File: src/rtl/key_pkg.sv
// Shared types and constants for the key loader: FSM state encoding, default sizing and the parity helper.
package key_pkg;

    typedef enum logic [2:0] {
        ST_IDLE  = 3'd0,
        ST_LOAD  = 3'd1,
        ST_CHECK = 3'd2,
        ST_ARMED = 3'd3,
        ST_ERR   = 3'd4
    } key_state_t;

    localparam int KEY_WIDTH_DEF = 8;
    localparam int TIMEOUT_DEF   = 16;

    // Even-parity bit: the value that makes the total count of ones even.
    function automatic logic even_parity(input logic [31:0] v);
        return ^v;
    endfunction

endpackage

File: src/rtl/key_loader_if.sv
// Key-provisioning bus: serial load handshake plus the key presented to the locked FSM.
interface key_loader_if
    import key_pkg::*;
#(
    parameter int KEY_WIDTH = KEY_WIDTH_DEF
);
    logic                 key_start;
    logic                 key_bit;
    logic                 key_bit_valid;
    logic                 key_bit_ready;
    logic [KEY_WIDTH-1:0] keyinput;
    logic                 key_valid;
    logic                 key_err;
    logic                 busy;

    modport master (
        output key_start, key_bit, key_bit_valid,
        input  key_bit_ready, keyinput, key_valid, key_err, busy
    );

    modport slave (
        input  key_start, key_bit, key_bit_valid,
        output key_bit_ready, keyinput, key_valid, key_err, busy
    );
endinterface

File: src/rtl/key_shift_reg.sv
// Serial-in/parallel-out key register: writes din at bit position idx; indices beyond the key are ignored.
module key_shift_reg #(
    parameter int KEY_WIDTH = 8,
    parameter int IDX_W     = 4
) (
    input  logic                 clk,
    input  logic                 rst,
    input  logic                 clr,
    input  logic                 en,
    input  logic [IDX_W-1:0]     idx,
    input  logic                 din,
    output logic [KEY_WIDTH-1:0] q
);

    always_ff @(posedge clk or negedge rst) begin
        if (!rst) begin
            q <= '0;
        end else if (clr) begin
            q <= '0;
        end else if (en) begin
            for (int i = 0; i < KEY_WIDTH; i++) begin
                if (idx == IDX_W'(i)) q[i] <= din;
            end
        end
    end

endmodule

File: src/rtl/key_loader.sv
// Write-once serial key loader feeding the locked FSM keyinput bus.
// Optional even-parity trailer bit enabled by defining KEY_LOADER_PARITY_EN.
module key_loader
    import key_pkg::*;
#(
    parameter int KEY_WIDTH = KEY_WIDTH_DEF,
    parameter int TIMEOUT   = TIMEOUT_DEF
) (
    input  logic         clk,
    input  logic         rst,
    key_loader_if.slave  bus
);

`ifdef KEY_LOADER_PARITY_EN
    localparam int NBITS = KEY_WIDTH + 1;
`else
    localparam int NBITS = KEY_WIDTH;
`endif
    localparam int CNT_W  = $clog2(NBITS + 1);
    localparam int IDLE_W = $clog2(TIMEOUT + 1);

    key_state_t           state, state_nxt;
    logic [CNT_W-1:0]     bitcnt;
    logic [IDLE_W-1:0]    idlecnt;
    logic [KEY_WIDTH-1:0] key_q;
    logic [KEY_WIDTH-1:0] key_reg;
    logic                 accept;
    logic                 start_load;
    logic                 last_bit;
    logic                 timed_out;
    logic                 check_ok;

    always_comb begin
        accept     = (state == ST_LOAD) && bus.key_bit_valid;
        start_load = (state == ST_IDLE) && bus.key_start;
        last_bit   = accept && (bitcnt == CNT_W'(NBITS - 1));
        // An accept in the same cycle always beats the timeout.
        timed_out  = (state == ST_LOAD) && !accept && (idlecnt == IDLE_W'(TIMEOUT - 1));
    end

`ifdef KEY_LOADER_PARITY_EN
    logic parity_q;

    always_ff @(posedge clk or negedge rst) begin
        if (!rst) begin
            parity_q <= 1'b0;
        end else if (start_load) begin
            parity_q <= 1'b0;
        end else if (accept && (bitcnt == CNT_W'(KEY_WIDTH))) begin
            parity_q <= bus.key_bit;
        end
    end

    assign check_ok = (even_parity(32'(key_q)) == parity_q);
`else
    assign check_ok = 1'b1;
`endif

    key_shift_reg #(
        .KEY_WIDTH (KEY_WIDTH),
        .IDX_W     (CNT_W)
    ) u_shift (
        .clk (clk),
        .rst (rst),
        .clr (start_load),
        .en  (accept),
        .idx (bitcnt),
        .din (bus.key_bit),
        .q   (key_q)
    );

    always_ff @(posedge clk or negedge rst) begin
        if (!rst) state <= ST_IDLE;
        else      state <= state_nxt;
    end

    always_comb begin
        state_nxt = state;
        case (state)
            ST_IDLE:  if (start_load) state_nxt = ST_LOAD;
            ST_LOAD: begin
                if (last_bit)       state_nxt = ST_CHECK;
                else if (timed_out) state_nxt = ST_ERR;
            end
            ST_CHECK: state_nxt = check_ok ? ST_ARMED : ST_ERR;
            ST_ARMED: state_nxt = ST_ARMED;
            ST_ERR:   state_nxt = ST_ERR;
            default:  state_nxt = ST_IDLE;
        endcase
    end

    // Bit counter never wraps (load ends at NBITS); idle counter saturates at TIMEOUT.
    always_ff @(posedge clk or negedge rst) begin
        if (!rst) begin
            bitcnt  <= '0;
            idlecnt <= '0;
        end else if (start_load) begin
            bitcnt  <= '0;
            idlecnt <= '0;
        end else if (accept) begin
            bitcnt  <= bitcnt + CNT_W'(1);
            idlecnt <= '0;
        end else if ((state == ST_LOAD) && (idlecnt != IDLE_W'(TIMEOUT))) begin
            idlecnt <= idlecnt + IDLE_W'(1);
        end
    end

    always_ff @(posedge clk or negedge rst) begin
        if (!rst) begin
            key_reg <= '0;
        end else if ((state == ST_CHECK) && (state_nxt == ST_ARMED)) begin
            key_reg <= key_q;
        end
    end

    assign bus.keyinput      = (state == ST_ARMED) ? key_reg : '0;
    assign bus.key_valid     = (state == ST_ARMED);
    assign bus.key_err       = (state == ST_ERR);
    assign bus.key_bit_ready = (state == ST_LOAD);
    assign bus.busy          = (state == ST_LOAD) || (state == ST_CHECK);

endmodule

File: src/flat_wrapper.sv
// flat-port wrapper written by rule: the top's interface ports become plain ports
module key_loader_flat import key_pkg::*;
#(
    parameter int KEY_WIDTH = KEY_WIDTH_DEF,
    parameter int TIMEOUT   = TIMEOUT_DEF
)
  (clk, rst, bus_key_start, bus_key_bit, bus_key_bit_valid, bus_key_bit_ready, bus_keyinput, bus_key_valid, bus_key_err, bus_busy);
  key_loader_if #(.KEY_WIDTH(KEY_WIDTH)) bus_i ();
  input  logic clk;
  input  logic rst;
  input wire logic [$bits(bus_i.key_start)-1:0] bus_key_start;
  input wire logic [$bits(bus_i.key_bit)-1:0] bus_key_bit;
  input wire logic [$bits(bus_i.key_bit_valid)-1:0] bus_key_bit_valid;
  output wire logic [$bits(bus_i.key_bit_ready)-1:0] bus_key_bit_ready;
  output wire logic [$bits(bus_i.keyinput)-1:0] bus_keyinput;
  output wire logic [$bits(bus_i.key_valid)-1:0] bus_key_valid;
  output wire logic [$bits(bus_i.key_err)-1:0] bus_key_err;
  output wire logic [$bits(bus_i.busy)-1:0] bus_busy;
  assign bus_i.key_start = bus_key_start;
  assign bus_i.key_bit = bus_key_bit;
  assign bus_i.key_bit_valid = bus_key_bit_valid;
  assign bus_key_bit_ready = bus_i.key_bit_ready;
  assign bus_keyinput = bus_i.keyinput;
  assign bus_key_valid = bus_i.key_valid;
  assign bus_key_err = bus_i.key_err;
  assign bus_busy = bus_i.busy;
  key_loader #(.KEY_WIDTH(KEY_WIDTH), .TIMEOUT(TIMEOUT)) u_core (.clk(clk), .rst(rst), .bus(bus_i));
endmodule
File: config.mk
export PLATFORM = asap7
export DESIGN_NAME = key_loader_flat
export DESIGN_NICKNAME = d
export VERILOG_FILES = /design/src/rtl/key_pkg.sv /design/src/rtl/key_loader_if.sv /design/src/rtl/key_shift_reg.sv /design/src/rtl/key_loader.sv /design/src/flat_wrapper.sv
export SDC_FILE = /design/constraint.sdc
export NUM_CORES = 1
export LEC_CHECK = 0
export ABC_AREA = 1
export ABC_CLOCK_PERIOD_IN_PS = 190
export BUFFER_PORTS_ARGS = -buffer_cell BUFx3_ASAP7_75t_R
export CELL_PAD_IN_SITES_DETAIL_PLACEMENT = 0
export CELL_PAD_IN_SITES_GLOBAL_PLACEMENT = 1
export CORE_MARGIN = 2
export CORE_UTILIZATION = 40
export CORNER = BC
export DETAILED_ROUTE_END_ITERATION = 10
export PLACE_DENSITY_LB_ADDON = 0.1
export SETUP_SLACK_MARGIN = 20.0
export SLEW_MARGIN = 20
export SYNTH_ARGS = -nofsm -noshare
export SYNTH_HDL_FRONTEND = slang
export SYNTH_HIERARCHICAL = 1
export SYNTH_MINIMUM_KEEP_SIZE = 0
export SYNTH_SLANG_ARGS = --single-unit
File: constraint.sdc
# times in ps, capacitances in fF
create_clock -name clk -period 190 [get_ports clk]
set_clock_uncertainty 20 [all_clocks]
set_input_delay 57 -clock clk [delete_from_list [all_inputs] [get_ports clk]]
set_output_delay 57 -clock clk [all_outputs]
set_load 0.5 [all_outputs]
==> reports/results.ini, run 1 <==
[clocking]
cts_sinks = 28
cts_root_buf = BUFx2
cts_made_buffers = 3
clock_tree.buffer_depth = 2
clkTransAtPathRegs_ps = 38
cts_tree = built
clk_latency_ps = 41
htree_levels = 1

[pwr]
power.density_mw_per_mm2 = 6860
intPower_w = 0.000173
pwr-share-clk = 0.374
p_leak_nw = 24.6
swShare = 0.331
p_switching_w = 0.0000854
ir_drop_mv = 2.81
seqPwrFrac = 0.556
comb_power_share = 0.070

[die]
die_y_um = 12.4
die_area_um2 = 153
start_util = 0.418
coreArea_um2 = 66.9
die_x_um = 12.4
ios = 17
row_count = 30

[synthesis]
synth_compound_area_frac = 0.129
synth_seq_cells = 28
synthDistinctLibCells = 21
synth.top_cell.area_share = 0.379
synth_simple_gate_area_frac = 0.386
syn_inst = 211
synth_xor_area_frac = 0.00573
yosys-top-cells-count = 36 x NOR2x1, 35 x INVx1, 28 x DFFASRHQNx1, 15 x NAND2x1, 14 x AOI21x1
synth.largest_area_cell = DFFASRHQNx1
ys_warn_count = 34
synth_comb_area_leader = simple AND/OR/NAND/NOR gates
syn-cell-area_um2 = 28.0
async_flop_share = 1.00
synth_area_per_cell_um2 = 0.133
synth_most_common_cell = NOR2x1
yosysSeqAreaShare = 0.379
synthAdderAreaFrac = 0
synth_top_cells_by_area = DFFASRHQNx1 38%, NOR2x1 11%, NAND3x1 6.9%
ys.flop_type = DFFASRHQNx1

[detailed_routing]
routed_wl_um = 493
post_drt_wl_per_cell_um = 1.42
initialDrtViolationCount = 21
num_vias = 1849
remaining_drc_errors = 0
via_per_inst = 5.34
dr.pass1.iters = 3
ant_nets = 0

[sta]
tightest_slew_ps = 71.6
fin_ws_ps = -44.5
max_freq_mhz = 4260
timing.final.crit_share = 1.23
slew_headroom = 0.776
rsz0062_at_grt = yes
setup_viol = 31
finalHoldViolCount = 0
finalCriticalPeriod_ps = 234
drv_slew = 0

[grt]
grt_overflow_total = 0
track_usage = 0.0411
grt_max_degree = 29
grt_pass1_wl_um = 825
grt_pass1_vias = 1679

[critical_path]
end_kind = output port
crit_type = reg -> out
arrival_ps = 157
worstPathRequired_ps = 113
cp_max_fo = 5
cp-start-kind = register

[layout]
multi_input_area_um2 = 16.3
final_cell_area_um2 = 37.6
diodes = 0
drive_gt1_frac = 0.336
regArea_um2 = 10.6
utilization = 0.562
finish.net_count = 292
nFillCells = 388
area_delta_synth_final_pct = 34.4

[hold_path]
hold_path.class = in -> async

[place]
dpl_cell_area_um2 = 34.1
gp_congestion = 0.530
hpwl_um = 366
io_buffers = 16

[run]
drv_cap = 0

[run_status]
status = complete, but fails checks
violations = setup timing

[through the flow]
stage / setup slack (ps) / std cells / hold slack (ps) / total power, W / TNS [ps]
detailed placement: -8.97 / 328 / 30.4 / 0.000165 / -183
CTS: -44.7 / 345 / 8.44 / 0.000260 / -763
global placement: -7.74 / 328 / 29.4 / 0.000166 / -146
finish: -44.5 / 346 / 6.28 / 0.000258 / -833
floorplan: -10.1 / 237 / 20.1 / 0.000156 / -137
global route: -49.6 / 346 / 5.58 / 0.000266 / -1004
[power groups by stage]
stage	Combinational (W)	Sequential, W	Clock (W)
after global placement	0.0000174	0.000148	0
final	0.0000181	0.000143	0.0000965
after global routing	0.0000194	0.000143	0.000104
after detailed placement	0.0000172	0.000148	0
after CTS	0.0000180	0.000143	0.0000986
after floorplan	0.00000817	0.000148	0
[metal layers]
metal / routed length, µm / GRT usage
M6: 0 / 0
M7: 0 / 0
M2: 233 / 0.104
M3: 219 / 0.0742
M5: 14 / 0.0113
M4: 26 / 0.0115
[cells by family after synthesis]
group / count (synthesis)
AND/OR/NAND/NOR: 100
XOR/XNOR: 1
buffers and inverters: 46
AO/OA/AOI/OAI: 34
other: 2
flip-flops: 28
[critical path, stage by stage, from the launching register on]
cell,delay (ps)
DFFASRHQNx1,49
INVx1,19
AND2x4,19
AND3x1,18
BUFx3,12
[cells in the final DEF, fill, tap and decap left out, types with 7 or more instances in the layout]
cell type / instances
INVx1: 34
BUFx3: 30
NOR2x1: 30
DFFASRHQNx1: 28
TIEHIx1: 28
BUFx6f: 20
NOR2x2: 14
AOI21x1: 14
AO21x1: 13
AND3x1: 12
NAND2x1: 9
NOR3x1: 9
NAND2x2: 7
[layout make-up]
type	count	share of cell area
Multi-Input combinational cell	136	0.434
Sequential cell	28	0.282
Timing Repair Buffer	51	0.149
Inverter	39	0.0473
Tap cell	60	0.0465
Tie cell	28	0.0326
Clock buffer	3	0.00582
Clock inverter	1	0.00194
[final timing paths]
check	slack [ps]	depth (start not counted)	from	to
worst max-delay path	-44	4	u_core/state[1]	bus_keyinput[7]
worst min-delay path	6	2	rst	u_core/key_reg[3]
worst max register to register	-22	10	u_core/state[1]	u_core/idlecnt[2]
worst min register to register	28	2	u_core/u_shift/q[6]	u_core/key_reg[6]
max in group asynchronous	121	2	rst	u_core/idlecnt[1]
min in group clk	21	4	bus_key_bit_valid	u_core/state[0]
[timing repair]
item | CTS | global route
gates cloned | 2 | 0
setup endpoints to repair | 40 | 40
endpoints found under the hold margin | 19 | 0
hold buffers | 1 | 0
setup buffers | 10 | 1
pin swaps | 21 | 21
resized for setup | 25 | 14
Note: power is estimated with default switching activity, not from simulation.
==> inputs of run 2 (changes only) <==
- SETUP_SLACK_MARGIN: 20.0 -> unset
==> reports/results.ini, run 2 (same netlist as run 1, synthesis figures left out) <==
[critical_path]
ff2ff_path_depth = 8  ; -2
end_kind = output port
reg2reg_from = u_core/state[1]
reg2reg_setup_slack_ps = -25  ; -2 ps
path_delay_family = flip-flops
r2r_end = u_core/u_shift/q[6]
worstPathRequired_ps = 113  ; about the same
crit_chain = INVx2 -> BUFx6f -> AND3x1 -> BUFx3
crit_type = reg -> out
cpMaxStageDelayCell = DFFASRHQNx1
crit_path_max_incr_delay_ps = 58  ; +9 ps
arrival_ps = 157  ; about the same
cp-start-kind = register
cp.buffers_inverters = 3  ; +1
cp_max_fo = 9  ; +4

[grt]
grt_pass1_wl_um = 807  ; -2.2%
grt_pass1_vias = 1723  ; +2.6%
grt_overflow_total = 0  ; unchanged
grt_max_degree = 29  ; unchanged
track_usage = 0.0396  ; -0.00151

[pwr]
intPower_w = 0.000172  ; -0.11%
comb_power_share = 0.069  ; about the same
seqPwrFrac = 0.554  ; -0.002
p_switching_w = 0.0000862  ; +0.95%
ir_drop_mv = 3.05  ; +8.5%
p_leak_nw = 24.1  ; -1.9%
swShare = 0.333  ; +0.00234
pwr-share-clk = 0.376  ; +0.002
power.density_mw_per_mm2 = 6940  ; +1.2%

[detailed_routing]
initialDrtViolationCount = 37  ; +76%
num_vias = 1829  ; -1.1%
post_drt_wl_per_cell_um = 1.37  ; -3.8%
remaining_drc_errors = 0  ; unchanged
dr_wl_m4_um = 26  ; unchanged
wl_m2_um = 229  ; -1.7%
dr.pass1.iters = 2  ; -1
routed_wl_um = 477  ; -3.2%
via_per_inst = 5.26  ; -1.7%
wl_m3_um = 208  ; -5.0%
ant_nets = 0  ; unchanged

[sta]
setup_tns_ps = -809  ; +24.2 ps
setup_viol = 30  ; -3.2%
tightest_slew_ps = 69.1  ; -2.49 ps
fin_ws_ps = -43.9  ; +0.626 ps
slew_headroom = 0.784  ; +0.00778
finalHoldViolCount = 0  ; unchanged
timing.final.crit_share = 1.23  ; -0.00329
finalCriticalPeriod_ps = 234  ; -0.626 ps
rsz0062_at_grt = yes
max_freq_mhz = 4280  ; +0.27%
drv_slew = 0  ; unchanged

[clocking]
cts_tree = built
htree_levels = 1  ; unchanged
clock_tree.buffer_depth = 2  ; unchanged
cts_made_buffers = 3  ; unchanged
clk_latency_ps = 40  ; about the same
clkTransAtPathRegs_ps = 39  ; about the same
cts_root_buf = BUFx2
cts_sinks = 28  ; unchanged

[die]
die_x_um = 12.4  ; unchanged
coreArea_um2 = 66.9  ; unchanged
die_area_um2 = 153  ; unchanged
ios = 17  ; unchanged
row_count = 30  ; unchanged
start_util = 0.418  ; unchanged
die_y_um = 12.4  ; unchanged

[layout]
nFillCells = 380  ; -2.1%
final_common_cell = BUFx3
regArea_um2 = 10.6  ; unchanged
finalNonFillerCells = 348  ; +0.58%
multi_input_area_um2 = 16.0  ; -1.8%
final_cell_area_um2 = 37.3  ; -0.93%
diodes = 0  ; unchanged
layout_common_cells = 36 x BUFx3, 34 x INVx1, 34 x NOR2x1
utilization = 0.557  ; -0.00523
area_delta_synth_final_pct = 33.1
drive_gt1_frac = 0.323  ; -0.0127
finish.net_count = 294  ; +0.68%

[place]
io_buffers = 16  ; unchanged
dp.cells = 327  ; -0.30%
gp_congestion = 0.542  ; +2.2%
dpl_cell_area_um2 = 33.6  ; -1.4%
hpwl_um = 355  ; -3.2%
pre_cts_slack_ps = -6.33  ; +2.64 ps

[run_status]
violations = setup timing
status = complete, but fails checks

[hold_path]
hold_path.class = in -> async

[run]
drv_cap = 0  ; unchanged

[run 2: stage by stage]
step / hold WS, ps / total power (W)
3_5_place_dp: 31.6 / 0.000165
3_3_place_gp: 31.3 / 0.000166
6_report: 7.47 / 0.000259
4_1_cts: 8.43 / 0.000261
2_1_floorplan: 20.1 / 0.000156
5_1_grt: 5.92 / 0.000268
[run 2: worst max-delay path by stage]
stage	start	to	slack [ps]	cells past startpoint
after global routing	u_core/state[0]	bus_keyinput[2]	-48	4
after global placement	u_core/state[2]	bus_keyinput[5]	-5	3
final	u_core/state[0]	bus_keyinput[3]	-44	4
after CTS	u_core/state[2]	bus_busy	-49	4
after detailed placement	u_core/state[2]	bus_keyinput[3]	-6	3
after floorplan	u_core/state[0]	u_core/u_shift/q[6]	-10	7
[run 2: power groups by stage]
| stage | registers, W | logic, W | clock network (W) |
|---|---|---|---|
| after global placement | 0.000148 | 0.0000174 | 0 |
| after detailed placement | 0.000148 | 0.0000174 | 0 |
| after global routing | 0.000143 | 0.0000194 | 0.000105 |
| after CTS | 0.000143 | 0.0000181 | 0.0000991 |
| after floorplan | 0.000148 | 0.00000817 | 0 |
| final | 0.000143 | 0.0000179 | 0.0000973 |
[run 2: area by class of cell]
class	count	area share
inverter	39	0.0477
clock inverter	1	0.00196
tie	28	0.0329
multi-input combinational	136	0.431
tap	60	0.0470
timing repair buffer	53	0.149
sequential	28	0.285
clock buffer	3	0.00587
[run 2: worst reg2reg max path: cells and delay by family (launching register included)]
family | cells | stage delay [ps]
AND/OR/NAND/NOR | 5 | 89
flip-flops | 1 | 49
buffers and inverters | 3 | 46
[run 2: metal layers]
layer,share of wire,GRT usage,up-vias
M1,-,-,774
M2,0.48,0.104,998
M3,0.44,0.0698,48
M4,0.055,0.00942,9
M5,0.025,0.0105,0
M6,0,0,0
M7,0,0,-
[run 2: what timing repair did]
action,4_1_cts,5_1_grt
gates resized for setup,25,10
setup endpoints to repair,30,30
hold buffers,1,0
hold endpoints to repair,16,0
gates cloned,1,1
setup buffers,10,8
pin swaps,22,23
==> inputs of run 3 (changes only) <==
- GPL_TIMING_DRIVEN: unset -> 0
- TNS_END_PERCENT: unset -> 1
==> reports/results.ini, run 3 (same netlist as run 1, synthesis figures left out) <==
[layout]
nFillCells = 402  ; +5.8%
diodes = 0  ; unchanged
finish.net_count = 270  ; -8.2%
final_common_cell = NOR2x1
layout_common_cells = 36 x NOR2x1, 34 x INVx1, 28 x DFFASRHQNx1, 28 x TIEHIx1, 20 x BUFx3
finalNonFillerCells = 324  ; -6.9%
final_cell_area_um2 = 33.9  ; -9.0%
area_delta_synth_final_pct = 21.1
utilization = 0.506  ; -0.0503
drive_gt1_frac = 0.227  ; -0.0956

[grt]
grt_max_degree = 29  ; unchanged
track_usage = 0.0384  ; -0.00116
grt_pass1_vias = 1604  ; -6.9%
grt_pass1_wl_um = 772  ; -4.3%
grt_overflow_total = 0  ; unchanged

[place]
hpwl_um = 342  ; -3.6%
gp_congestion = 0.537  ; -0.92%
dp.cells = 313  ; -4.3%
io_buffers = 16  ; unchanged
dpl_cell_area_um2 = 32.5  ; -3.3%
pre_cts_slack_ps = -29.4  ; -23.1 ps

[detailed_routing]
routed_wl_um = 461  ; -3.4%
post_drt_wl_per_cell_um = 1.42  ; +3.8%
ant_nets = 0  ; unchanged
num_vias = 1725  ; -5.7%
via_per_inst = 5.32  ; +1.3%
remaining_drc_errors = 0  ; unchanged
initialDrtViolationCount = 14  ; -62%
dr.pass1.iters = 3  ; +1

[die]
die_y_um = 12.4  ; unchanged
die_x_um = 12.4  ; unchanged
start_util = 0.418  ; unchanged
coreArea_um2 = 66.9  ; unchanged
row_count = 30  ; unchanged
die_area_um2 = 153  ; unchanged
ios = 17  ; unchanged

[clocking]
cts_made_buffers = 3  ; unchanged
htree_levels = 1  ; unchanged
cts_sinks = 28  ; unchanged
cts_root_buf = BUFx2
clk_latency_ps = 39  ; about the same
cts_tree = built
clkTransAtPathRegs_ps = 37  ; about the same
clock_tree.buffer_depth = 2  ; unchanged

[hold_path]
hold_path.class = in -> async

[pwr]
ir_drop_mv = 3.06  ; +0.22%
p_leak_nw = 19.9  ; -18%
power.density_mw_per_mm2 = 7590  ; +9.3%

[critical_path]
arrival_ps = 157  ; about the same
cp_max_fo = 3  ; -6
crit_type = reg -> out
end_kind = output port
cp-start-kind = register
worstPathRequired_ps = 113  ; about the same

[sta]
finalHoldViolCount = 0  ; unchanged
rsz0062_at_grt = yes
max_freq_mhz = 4270  ; -0.15%
slew_headroom = 0.774  ; -0.00968
finalCriticalPeriod_ps = 234  ; +0.349 ps
timing.final.crit_share = 1.23  ; +0.00184
drv_slew = 0  ; unchanged
setup_viol = 30  ; unchanged
fin_ws_ps = -44.2  ; -0.349 ps
tightest_slew_ps = 72.2  ; +3.10 ps

[run_status]
violations = setup timing
status = complete, but fails checks

[run]
drv_cap = 0  ; unchanged

[run 3: cell count changes in the layout (fill, tap and decap cells not counted), moves of 2 or more]
cell / delta
BUFx3: -16
BUFx6f: -9
NAND3x1: +4
NAND3x2: -4
AND2x4: -2
NAND2x1: +2
NAND2x2: -2
NOR2x1: +2
NOR2x2: -2
[run 3: metal layers]
layer  share of wire  global-route usage  routed length, µm  vias to the layer above
M1                 -                   -                  -                      729
M2              0.47              0.0978                218                      939
M3              0.44              0.0696                202                       47
M4             0.059             0.00916                 27                       10
M5             0.028              0.0110                 13                        0
M6                 0                   0                  0                        0
M7                 0                   0                  0                        -
[run 3: what timing repair did]
item,CTS,global route
gates resized for setup,8,7
endpoints found under the hold margin,17,0
setup endpoints to repair,38,35
setup buffers,6,1
pin swaps,11,13
hold buffers,1,0
[run 3: area by class of cell]
class                      count  area, µm²  area share
buffer                         6      0.933      0.0275
timing repair buffer          24       2.29      0.0676
clock buffer                   3      0.219     0.00645
tie                           28       1.22      0.0361
clock inverter                 1     0.0729     0.00215
sequential                    28       10.6       0.313
multi-input combinational    135       14.9       0.441
inverter                      39       1.84      0.0542
tap                           60       1.75      0.0516
[run 3: through the flow]
step / setup TNS, ps / total power (W) / hold WS [ps]
floorplan: -149 / 0.000156 / 20.1
global placement: -517 / 0.000164 / 30.1
detailed placement: -531 / 0.000164 / 30.9
CTS: -855 / 0.000261 / 8.79
global route: -1100 / 0.000267 / 7.43
finish: -891 / 0.000257 / 5.97
[run 3: report_power, final]
part	internal [W]	switching (W)	total, W	leakage (nW)
logic	0.00000294	0.0000137	0.0000167	16.6
registers	0.000143	0	0.000143	3.09
clock network	0.0000251	0.0000720	0.0000971	0.179
[run 3: worst paths after layout]
check / start / to / slack, ps / depth (start not counted)
worst max-delay path: u_core/state[1] / bus_key_err / -44 / 5
worst min-delay path: rst / u_core/key_reg[7] / 6 / 2
worst max register to register: u_core/state[1] / u_core/u_shift/q[6] / -34 / 8
worst min register to register: u_core/u_shift/q[4] / u_core/key_reg[4] / 28 / 2
max in group asynchronous: rst / u_core/bitcnt[0] / 119 / 2
min in group clk: bus_key_bit_valid / u_core/state[0] / 12 / 3
[run 3: critical path, cell delays in order (launching register included)]
cell and delay (ps):
DFFASRHQNx1 51, BUFx3 20, BUFx6f 14, NAND2x2 12
NOR2x1 9, BUFx3 13
